<file path="src/rtl/radar_sweep_ctrl.sv">
// Radar pointing-angle controller: encoder-driven MANUAL mode, timer-driven SWEEP mode,
// and a frame-latched servo PWM generator.
module radar_sweep_ctrl #(
    parameter int ANGLE_MAX   = 180,
    parameter int ANGLE_STEP  = 1,
    parameter int SWEEP_DIV   = 500000,
    parameter int PWM_PERIOD  = 1000000,
    parameter int PWM_MIN     = 50000,
    parameter int PWM_PER_DEG = 278
) (
    input  logic       clk,
    input  logic       reset,
    input  logic       cw,
    input  logic       ccw,
    input  logic       mode_btn,
    output logic [7:0] angle,
    output logic       sweep_mode,
    output logic       dir,
    output logic       step,
    output logic       pwm
);
    localparam int SW = $clog2(SWEEP_DIV);
    localparam logic [7:0]    A_MAX   = 8'(ANGLE_MAX);
    localparam logic [7:0]    A_MID   = 8'(ANGLE_MAX / 2);
    localparam logic [8:0]    A_STEP9 = 9'(ANGLE_STEP);
    localparam logic [SW-1:0] SW_LAST = SW'(SWEEP_DIV - 1);
    localparam logic [19:0]   P_LAST  = 20'(PWM_PERIOD - 1);
    localparam logic [19:0]   P_MIN   = 20'(PWM_MIN);
    localparam logic [19:0]   P_DEG   = 20'(PWM_PER_DEG);

    typedef enum logic {MANUAL = 1'b0, SWEEP = 1'b1} state_t;

    state_t        state_reg;
    logic          mode_btn_reg;
    logic [SW-1:0] sweep_cnt_reg;
    logic [7:0]    angle_reg;
    logic          dir_reg;
    logic          step_reg;
    logic          pwm_reg;
    logic [19:0]   pwm_cnt_reg;
    logic [19:0]   width_reg;

    logic          btn_edge;
    logic          single_cw;
    logic          single_ccw;
    logic          tc;
    logic [8:0]    up9;
    logic [8:0]    dn9;
    logic [7:0]    angle_next;
    logic          dir_next;
    logic [19:0]   width_now;

    always_comb begin
        btn_edge   = mode_btn & ~mode_btn_reg;
        single_cw  = cw & ~ccw;
        single_ccw = ccw & ~cw;
        tc         = (sweep_cnt_reg == SW_LAST);
        up9        = {1'b0, angle_reg} + A_STEP9;
        // Bit 8 of the 9-bit difference is the borrow, i.e. the request underflowed 0.
        dn9        = {1'b0, angle_reg} - A_STEP9;
        angle_next = angle_reg;
        dir_next   = dir_reg;

        if (state_reg == MANUAL) begin
            if (single_cw) begin
                angle_next = (up9 > {1'b0, A_MAX}) ? A_MAX : up9[7:0];
                dir_next   = 1'b1;
            end else if (single_ccw) begin
                angle_next = dn9[8] ? 8'd0 : dn9[7:0];
                dir_next   = 1'b0;
            end
        end else begin
            if (single_cw) begin
                dir_next = 1'b1;
            end else if (single_ccw) begin
                dir_next = 1'b0;
            end
            // An encoder pulse on the terminal count steers that very step.
            if (tc) begin
                if (dir_next) begin
                    if (angle_reg == A_MAX) begin
                        dir_next   = 1'b0;
                        angle_next = A_MAX - 8'd1;
                    end else begin
                        angle_next = angle_reg + 8'd1;
                    end
                end else begin
                    if (angle_reg == 8'd0) begin
                        dir_next   = 1'b1;
                        angle_next = 8'd1;
                    end else begin
                        angle_next = angle_reg - 8'd1;
                    end
                end
            end
        end

        // Width is latched only at frame start, so mid-frame angle changes cannot cut a pulse.
        width_now = (pwm_cnt_reg == 20'd0) ? (P_MIN + 20'(angle_reg) * P_DEG) : width_reg;
    end

    always_ff @(posedge clk or posedge reset) begin
        if (reset) begin
            state_reg     <= MANUAL;
            mode_btn_reg  <= 1'b0;
            sweep_cnt_reg <= '0;
            angle_reg     <= A_MID;
            dir_reg       <= 1'b1;
            step_reg      <= 1'b0;
            pwm_cnt_reg   <= '0;
            width_reg     <= P_MIN + 20'(A_MID) * P_DEG;
            pwm_reg       <= 1'b0;
        end else begin
            mode_btn_reg <= mode_btn;
            angle_reg    <= angle_next;
            dir_reg      <= dir_next;
            step_reg     <= (angle_next != angle_reg);

            if (btn_edge) begin
                state_reg <= (state_reg == MANUAL) ? SWEEP : MANUAL;
            end

            if ((state_reg == SWEEP) && !btn_edge) begin
                sweep_cnt_reg <= tc ? '0 : sweep_cnt_reg + 1'b1;
            end else begin
                sweep_cnt_reg <= '0;
            end

            pwm_cnt_reg <= (pwm_cnt_reg == P_LAST) ? 20'd0 : pwm_cnt_reg + 20'd1;
            width_reg   <= width_now;
            pwm_reg     <= (pwm_cnt_reg < width_now);
        end
    end

    assign angle      = angle_reg;
    assign sweep_mode = (state_reg == SWEEP);
    assign dir        = dir_reg;
    assign step       = step_reg;
    assign pwm        = pwm_reg;
endmodule

</file>
<file path="config.mk">
export PLATFORM = asap7
export DESIGN_NAME = radar_sweep_ctrl
export DESIGN_NICKNAME = d
export VERILOG_FILES = /design/src/rtl/radar_sweep_ctrl.sv
export SDC_FILE = /design/constraint.sdc
export NUM_CORES = 1
export LEC_CHECK = 0
export ABC_AREA = 1
export BUFFER_PORTS_ARGS = -buffer_cell BUFx2_ASAP7_75t_R
export CAP_MARGIN = 20
export CORE_MARGIN = 1
export CORE_UTILIZATION = 35
export CORNER = BC
export CTS_CLUSTER_SIZE = 10
export DETAILED_ROUTE_END_ITERATION = 8
export PLACE_DENSITY_LB_ADDON = 0.25
export SKIP_CTS_REPAIR_TIMING = 1
export SLEW_MARGIN = 10
export SYNTH_ARGS = -nofsm -noshare
export SYNTH_HDL_FRONTEND = slang
export SYNTH_SLANG_ARGS = --single-unit
</file>
<file path="constraint.sdc">
# times in ps, capacitances in fF
create_clock -name clk -period 459 [get_ports clk]
set_input_delay 91.8 -clock clk [delete_from_list [all_inputs] [get_ports clk]]
set_output_delay 91.8 -clock clk [all_outputs]
set_load 10 [all_outputs]
</file>
==> results of run 1 <==
path summary, 6_finish.rpt:
path | from | slack, ps | cells after the start | to
max in group asynchronous | reset | 299 | 3 | width_reg[14]
hold / removal | pwm_cnt_reg[0] | 37 | 0 | pwm_cnt_reg[0]
hold reg to reg | pwm_cnt_reg[0] | 37 | 0 | pwm_cnt_reg[0]
setup / recovery | angle[6] | 20 | 19 | pwm
min in group asynchronous | reset | 82 | 2 | pwm_cnt_reg[3]
setup reg to reg | angle[6] | 20 | 19 | pwm
metal layers:
metal / wire length, um / vias to the layer above / track usage [%]
M5: 20 / 0 / 1.08
M1: - / 2663 / -
M4: 76 / 16 / 1.39
M6: 0 / 0 / 0
M7: 0 / - / 0
M3: 922 / 134 / 13.8
M2: 793 / 3747 / 16.3
cell usage after synthesis, types with 3 or more instances:
library cell / number / area [um2]
INVx1: 118 / 5.16
NAND2x1: 73 / 6.39
DFFASRHQNx1: 72 / 27.3
NOR2x1: 71 / 6.21
OAI21x1: 56 / 6.53
AND3x1: 54 / 4.72
AOI21x1: 53 / 6.18
XOR2x2: 52 / 8.34
AO21x1: 47 / 4.11
AND2x2: 38 / 3.32
OA21x2: 32 / 3.27
NAND3x1: 16 / 2.57
NAND2x2: 12 / 1.75
AND4x1: 10 / 1.02
BUFx2: 9 / 0.656
XNOR2x2: 8 / 1.28
FAx1: 7 / 1.43
AND5x1: 6 / 0.700
OR4x1: 5 / 0.510
OA22x2: 4 / 0.583
BUFx6f: 3 / 0.437
NOR2x2: 3 / 0.437
OA211x2: 3 / 0.350
area by class of cell:
class,count,share of cell area (%)
inverter,122,5.13
clock inverter,6,0.737
timing repair buffer,38,3.00
tie,72,2.95
tap,122,3.33
sequential,72,25.5
clock buffer,10,1.08
multi-input combinational,568,58.2
through the flow:
stage	utilization [%]	worst slack [ps]	hold WS [ps]	instance area [um2]
2_1_floorplan	-	4.17	35.0	99.7
3_3_place_gp	38.3	12.5	37.8	104
3_5_place_dp	38.3	10.6	38.4	104
4_1_cts	39.0	7.10	37.6	106
5_1_grt	39.1	0.445	37.5	107
6_report	39.1	20.2	37.1	107
layout by cell type (no fill, tap or decap), types with 12 or more instances in the layout:
master	instances
AO21x1	47
AND2x2	38
NAND3x1	16
NAND2x2	12
BUFx2	16
OAI21x1	56
DFFASRHQNx1	72
OA21x2	32
AOI21x1	53
NAND2x1	73
NOR2x1	71
BUFx3	20
XOR2x2	52
TIEHIx1	72
INVx1	115
AND3x1	54
kinds of logic after synthesis:
family	Yosys count
DFF	72
AOI/OAI and AO/OA	203
adders and majority gates	9
buffers and inverters	137
xor gates and xnor gates	63
and+or+nand+nor	293
other	1
worst max-delay path: stages (launching register included):
cell,delay (ps)
DFFASRHQNx1,65
NOR2x1,23
INVx1,16
FAx1,31
BUFx3,18
NAND3x1,18
XOR2x2,36
INVx1,19
AO21x1,23
AOI21x1,15
OAI21x1,14
XOR2x2,31
NAND2x1,9
OAI21x1,21
XOR2x2,28
NAND2x1,9
AOI21x1,9
OAI21x1,15
OAI21x1,10
AOI21x1,9
==> flow_metrics.py, run 1 <==
metrics = {
    "flow_run": {
        "drv_cap": 0,
    },
    "timing": {
        "post-route-period-util_pct": 95.6,
        "fin_skew_ps": 4.73,
        "setup_viol": 0,
        "tns_ps": 0,
        "fin_crit_ps": 439,
        "maxSlewViolCount": 0,
        "hold_viol_final": 0,
        "rsz0062_at_grt": "false",
        "fmax_ghz": 2.28,
        "relSlewSlack_pct": 44.9,
        "tightestPinTransition_ps": 176,
    },
    "floorplanning": {
        "die_width_um": 18.6,
        "core_area_um2": 273,
        "start_util_pct": 35.4,
        "row_count": 61,
        "dieArea_um2": 346,
        "io_pins": 17,
        "fp.dieH_um": 18.6,
    },
    "logic_synthesis": {
        "synthSimpleGateAreaFrac_pct": 29.2,
        "avgSynthCellArea_um2": 0.124,
        "synthXorXnorAreaFrac_pct": 10.5,
        "synth_comb_area_leader": "simple AND/OR/NAND/NOR gates",
        "seq_area_frac_synth_pct": 28.3,
        "syn_area_um2": 96.6,
        "async_flop_share_pct": 100,
        "synth_cell_types": 42,
        "synthCells": 778,
        "synthFlopType": "DFFASRHQNx1",
        "synth_compound_area_share_pct": 23.0,
        "synthAdderAreaFrac_pct": 1.75,
        "ys_seq_elements": 72,
        "ys_warn_count": 1,
    },
    "clock_tree": {
        "clk_latency_ps": 50,
        "clk_pin_slew_ps": 21,
        "clock-sinks": 72,
        "htreeDepth": 3,
        "cts_tree": "built",
        "cts_buffers": 9,
        "cts_root_buffer": "BUFx4",
        "cts_buffer_depth": 2,
    },
    "final_layout": {
        "regArea_um2": 27.3,
        "stdcell_count": 1010,
        "multi_input_area_um2": 62.3,
        "n_fill_cell": 1443,
        "layout-drive-gt1-share_pct": 24.5,
        "area_delta_synth_final_pct": 10.7,
        "nets": 895,
        "n_antenna_cell": 0,
    },
    "global_route": {
        "grt_max_degree": 49,
        "grt_usage_pct": 6.68,
        "grt_pass1_vias": 6175,
        "grt_pass1_wl_um": 3010,
        "grt_overflow": 0,
    },
    "worst_setup_path": {
        "cp_max_fo": 6,
        "cp.arrival_ps": 474,
        "crit_type": "flop to flop",
        "critPathRequiredTime_ps": 494,
        "startpoint_type": "flop",
        "end_kind": "flop",
    },
    "placement": {
        "gp_congestion": 0.555,
        "place_inst": 989,
        "place_hpwl_um": 1480,
        "io_buffers": 16,
    },
    "detailed_routing": {
        "vias": 6560,
        "routed_via_density": 6.50,
        "wl_um": 1810,
        "first_pass_iters": 4,
        "drcViolationCount": 0,
        "avgRoutedWirePerCell_um": 1.80,
        "drtAntennaViolNets": 0,
        "drtIter0Drc": 94,
    },
    "worst_hold_path": {
        "min_path_type": "flop to flop",
    },
    "outcome": {
        "status": "complete, no violations",
    },
}
Power of run 1 is left out: the tool's default activity adds up to more than one toggle a clock period on the data nets, which glitch-free logic cannot reach.
==> run 2: changes to the inputs <==
- CORE_ASPECT_RATIO: unset -> 1.1
==> run 2 against run 1 <==
Effect of this change: clock skew grew 0.90 ps; global-route usage fell by 0.21 points; sequential share of layout area about the same; maximum frequency increased by 1.3%; critical path type unchanged.
==> flow_metrics.py, run 2 (synthesis gave the netlist of run 1 again) <==
metrics = {
    "outcome": {
        "status": "complete, no violations",
    },
    "detailed_routing": {
        "wl_m2_um": 734,
        "first_pass_iters": 3,
        "vias": 6582,
        "highest_layer": "M5",
        "dr_wl_m4_um": 67,
        "drtIter0Drc": 91,
        "wl_m3_um": 962,
        "avgRoutedWirePerCell_um": 1.77,
        "drtAntennaViolNets": 0,
        "drcViolationCount": 0,
        "routed_via_density": 6.50,
        "wl_um": 1790,
    },
    "clock_tree": {
        "clk_pin_slew_ps": 20,
        "htreeDepth": 3,
        "cts_buffer_depth": 2,
        "cts_buffers": 9,
        "cts_tree": "built",
        "clock-sinks": 72,
        "cts_root_buffer": "BUFx4",
        "clk_latency_ps": 51,
    },
    "worst_setup_path": {
        "path_cells": "NOR2x1, INVx1, FAx1, BUFx3, NAND3x1, XOR2x2, INVx1, AO21x1, AOI21x1, OAI21x1, XOR2x2, NAND2x1, OAI21x1, XNOR2x1, NAND2x2, NAND2x2, MAJx2, OAI21x1, AOI21x1",
        "crit_top_cell": "OAI21x1",
        "crit_type": "flop to flop",
        "cp.buffers_inverters": 3,
        "end_kind": "flop",
        "cp_top_family": "XOR/XNOR gates",
        "crit_path_max_incr_delay_ps": 64,
        "cp_max_fo": 5,
        "cp.arrival_ps": 469,
        "slowest_stage": "DFFASRHQNx1",
        "reg2reg_slack_ps": 26,
        "startpoint_type": "flop",
        "critPathRequiredTime_ps": 495,
    },
    "placement": {
        "pre_cts_slack_ps": 12.9,
        "io_buffers": 16,
        "place_hpwl_um": 1460,
        "place_inst": 990,
        "gp_congestion": 0.534,
    },
    "flow_run": {
        "drv_cap": 0,
    },
    "timing": {
        "relSlewSlack_pct": 61.6,
        "post-route-period-util_pct": 94.3,
        "setup_viol": 0,
        "rsz0062_at_grt": "false",
        "hold_viol_final": 0,
        "tns_ps": 0,
        "fin_skew_ps": 5.63,
        "fin_crit_ps": 433,
        "fmax_ghz": 2.31,
        "maxSlewViolCount": 0,
        "fin_ws_ps": 26.0,
        "tightestPinTransition_ps": 123,
    },
    "final_layout": {
        "area_delta_synth_final_pct": 10.8,
        "final_cell_mix": "INVx1, NAND2x1, DFFASRHQNx1, TIEHIx1, NOR2x1",
        "mostFrequentLayoutCell": "INVx1",
        "stdcell_count": 1012,
        "n_antenna_cell": 0,
        "layout-drive-gt1-share_pct": 24.2,
        "nets": 891,
    },
    "global_route": {
        "grt_pass1_wl_um": 2980,
        "grt_max_degree": 42,
        "grt_usage_pct": 6.47,
        "grt_pass1_vias": 6149,
        "grt_overflow": 0,
    },
    "floorplanning": {
        "row_count": 64,
        "fp.dieH_um": 19.4,
        "die_width_um": 17.8,
        "core_area_um2": 272,
        "start_util_pct": 35.5,
        "io_pins": 17,
        "dieArea_um2": 346,
    },
    "worst_hold_path": {
        "min_path_type": "flop to flop",
    },
}
run 2: cell types whose count changed in the layout (fill, tap and decap cells not counted), sizes merged:
cell	before	now
BUF	48	43
CKINVDC	1	2
run 2: final timing paths:
path	start	end	depth (start not counted)
max	angle[6]	pwm	19
min	pwm_cnt_reg[0]	pwm_cnt_reg[0]	0
max reg2reg	angle[6]	pwm	19
min reg2reg	pwm_cnt_reg[0]	pwm_cnt_reg[0]	0
max in group asynchronous	reset	width_reg[16]	3
min in group asynchronous	reset	sweep_cnt_reg[18]	2
run 2: area by class of cell:
class / count / area (um2)
fillers: 1457 / 165
multi-input cells: 568 / 62.3
flip-flops and latches: 72 / 27.3
inverters: 122 / 5.48
well taps: 128 / 3.73
tie cells: 72 / 3.15
repair buffers: 34 / 3.03
clock inverters: 7 / 1.17
clock buffers: 9 / 0.919
run 2: layer usage:
layer	track usage, %	vias up
M7	0	-
M6	0	0
M5	1.36	0
M4	1.04	17
M3	13.9	148
M2	14.9	3761
M1	-	2656
run 2: per-stage QoR:
| step | hold slack [ps] | utilization (%) | instance area [um2] |
|---|---|---|---|
| final | 36.6 | 39.3 | 107 |
| after global routing | 37.6 | 39.3 | 107 |
| after floorplan | 35.0 | - | 99.7 |
| after global placement | 37.7 | 38.3 | 104 |
| after detailed placement | 38.3 | 38.3 | 104 |
| after CTS | 36.8 | 39.0 | 106 |
run 2: worst register-to-register path, stage delays in order, from the launching register on:
cell         delay (ps)
DFFASRHQNx1          64
NOR2x1               24
INVx1                14
FAx1                 34
BUFx3                19
NAND3x1              18
XOR2x2               37
INVx1                20
AO21x1               22
AOI21x1              15
OAI21x1              14
XOR2x2               31
NAND2x1               9
OAI21x1              20
XNOR2x1              22
NAND2x2              11
NAND2x2               9
MAJx2                19
OAI21x1               9
AOI21x1               9
Power of run 2 is left out for the same reason.
==> run 3: changes to the inputs <==
- CORE_UTILIZATION: 35 -> 40
==> run 3 against run 2 <==
Effect of this change: cell area shrank 0.30%; via count shrank 0.17%; global-route usage grew 0.73 points; non-clock buffer count is the same; maximum frequency shrank 0.93%; die area shrank 11%; critical path type unchanged; largest cell class unchanged.
==> flow_metrics.py, run 3 (synthesis gave the netlist of run 1 again) <==
metrics = {
    "worst_setup_path": {
        "r2r_start": "angle[2]",
        "reg2reg_depth": 18,
        "crit_type": "flop to flop",
        "r2r-end": "pwm",
        "cp_max_fo": 5,
        "end_kind": "flop",
        "cp.arrival_ps": 472,
        "startpoint_type": "flop",
        "critPathRequiredTime_ps": 494,
        "reg2reg_slack_ps": 22,
    },
    "timing": {
        "tightestPinTransition_ps": 94.6,
        "fin_crit_ps": 437,
        "hold_viol_final": 0,
        "fmax_ghz": 2.29,
        "post-route-period-util_pct": 95.2,
        "relSlewSlack_pct": 70.4,
        "maxSlewViolCount": 0,
        "tns_ps": 0,
        "setup_viol": 0,
        "rsz0062_at_grt": "false",
        "fin_skew_ps": 3.96,
    },
    "clock_tree": {
        "clk_pin_slew_ps": 19,
        "cts_tree": "built",
        "clk_latency_ps": 49,
        "cts_root_buffer": "BUFx4",
        "cts_buffers": 9,
        "cts_buffer_depth": 2,
        "clock-sinks": 72,
        "htreeDepth": 3,
    },
    "final_layout": {
        "n_fill_cell": 1260,
        "n_antenna_cell": 0,
        "final_cell_mix": "INVx1, NAND2x1, DFFASRHQNx1, TIEHIx1, NOR2x1",
        "layout-drive-gt1-share_pct": 24.2,
        "mostFrequentLayoutCell": "INVx1",
        "nets": 891,
        "final_util_pct": 44.7,
        "area_delta_synth_final_pct": 10.5,
        "final_area_um2": 107,
    },
    "detailed_routing": {
        "drtIter0Drc": 94,
        "avgRoutedWirePerCell_um": 1.75,
        "drcViolationCount": 0,
        "routed_via_density": 6.54,
        "wl_m2_um": 705,
        "dr_wl_m4_um": 71,
        "drtAntennaViolNets": 0,
        "first_pass_iters": 4,
        "vias": 6571,
        "wl_m3_um": 963,
        "wl_um": 1760,
    },
    "worst_hold_path": {
        "hold-path-endpoint": "pwm_cnt_reg[0]",
        "min_path_type": "flop to flop",
        "min-delay-start": "pwm_cnt_reg[0]",
        "min_path_cells": 0,
    },
    "outcome": {
        "status": "complete, no violations",
    },
    "floorplanning": {
        "dieArea_um2": 308,
        "io_pins": 17,
        "core_area_um2": 239,
        "row_count": 60,
        "start_util_pct": 40.4,
        "fp.dieH_um": 18.3,
        "die_width_um": 16.8,
    },
    "placement": {
        "io_buffers": 16,
        "gp_congestion": 0.545,
        "dpl_cell_area_um2": 104,
        "place_hpwl_um": 1450,
    },
    "global_route": {
        "grt_max_degree": 39,
        "grt_pass1_wl_um": 2930,
        "grt_pass1_vias": 6116,
        "grt_usage_pct": 7.20,
        "grt_overflow": 0,
    },
    "flow_run": {
        "drv_cap": 0,
    },
}
[run 3: changes by cell type in the layout (fill, tap and decap cells not counted), sizes merged]
cell | before | now
BUF | 43 | 46
CKINVDC | 2 | 1
INV | 127 | 125
[run 3: how the worst max path moves through the flow]
stage	startpoint	end	slack [ps]	depth (start not counted)
after floorplan	angle[4]	pwm	4	21
after global placement	angle[3]	pwm	12	20
after detailed placement	angle[3]	pwm	12	20
after CTS	angle[3]	pwm	9	20
after global routing	angle[2]	pwm	2	20
final	angle[2]	pwm	22	18
[run 3: metal layers]
layer | GRT usage, % | up-vias | share of wire [%]
M6 | 0 | 0 | 0
M3 | 15.8 | 166 | 55
M1 | - | 2655 | -
M4 | 1.38 | 15 | 4.0
M7 | 0 | - | 0
M5 | 1.37 | 0 | 1.2
M2 | 16.2 | 3735 | 40
[run 3: through the flow]
stage / worst slack [ps] / instances / hold WS, ps
finish: 21.9 / 1004 / 36.7
global route: 2.36 / 1004 / 37.9
CTS: 8.82 / 1000 / 36.9
detailed placement: 12.1 / 984 / 38.2
global placement: 12.3 / 984 / 38.0
floorplan: 4.17 / 849 / 35.0
[run 3: cell type report]
| class | instances | area (um2) | share of cell area (%) |
|---|---|---|---|
| Tap cell | 120 | 3.50 | 3.28 |
| Clock buffer | 12 | 1.50 | 1.41 |
| Multi-Input combinational cell | 568 | 62.3 | 58.3 |
| Sequential cell | 72 | 27.3 | 25.6 |
| Tie cell | 72 | 3.15 | 2.95 |
| Timing Repair Buffer | 34 | 2.92 | 2.73 |
| Inverter | 122 | 5.48 | 5.14 |
| Clock inverter | 4 | 0.612 | 0.574 |
[run 3: worst max-delay path, stage by stage (launching register included)]
cell and delay [ps]:
DFFASRHQNx1 61, NOR2x1 23, INVx1 14, FAx1 47, NAND3x1 31, XOR2x2 37
INVx1 19, AO21x1 22, AOI21x1 15, OAI21x1 14, XOR2x2 31, NAND2x1 8
OAI21x1 20, XOR2x2 27, NAND2x1 9, AOI21x1 9, OAI21x1 15, OAI21x1 10
AOI21x1 9
Power of run 3 is left out for the same reason.
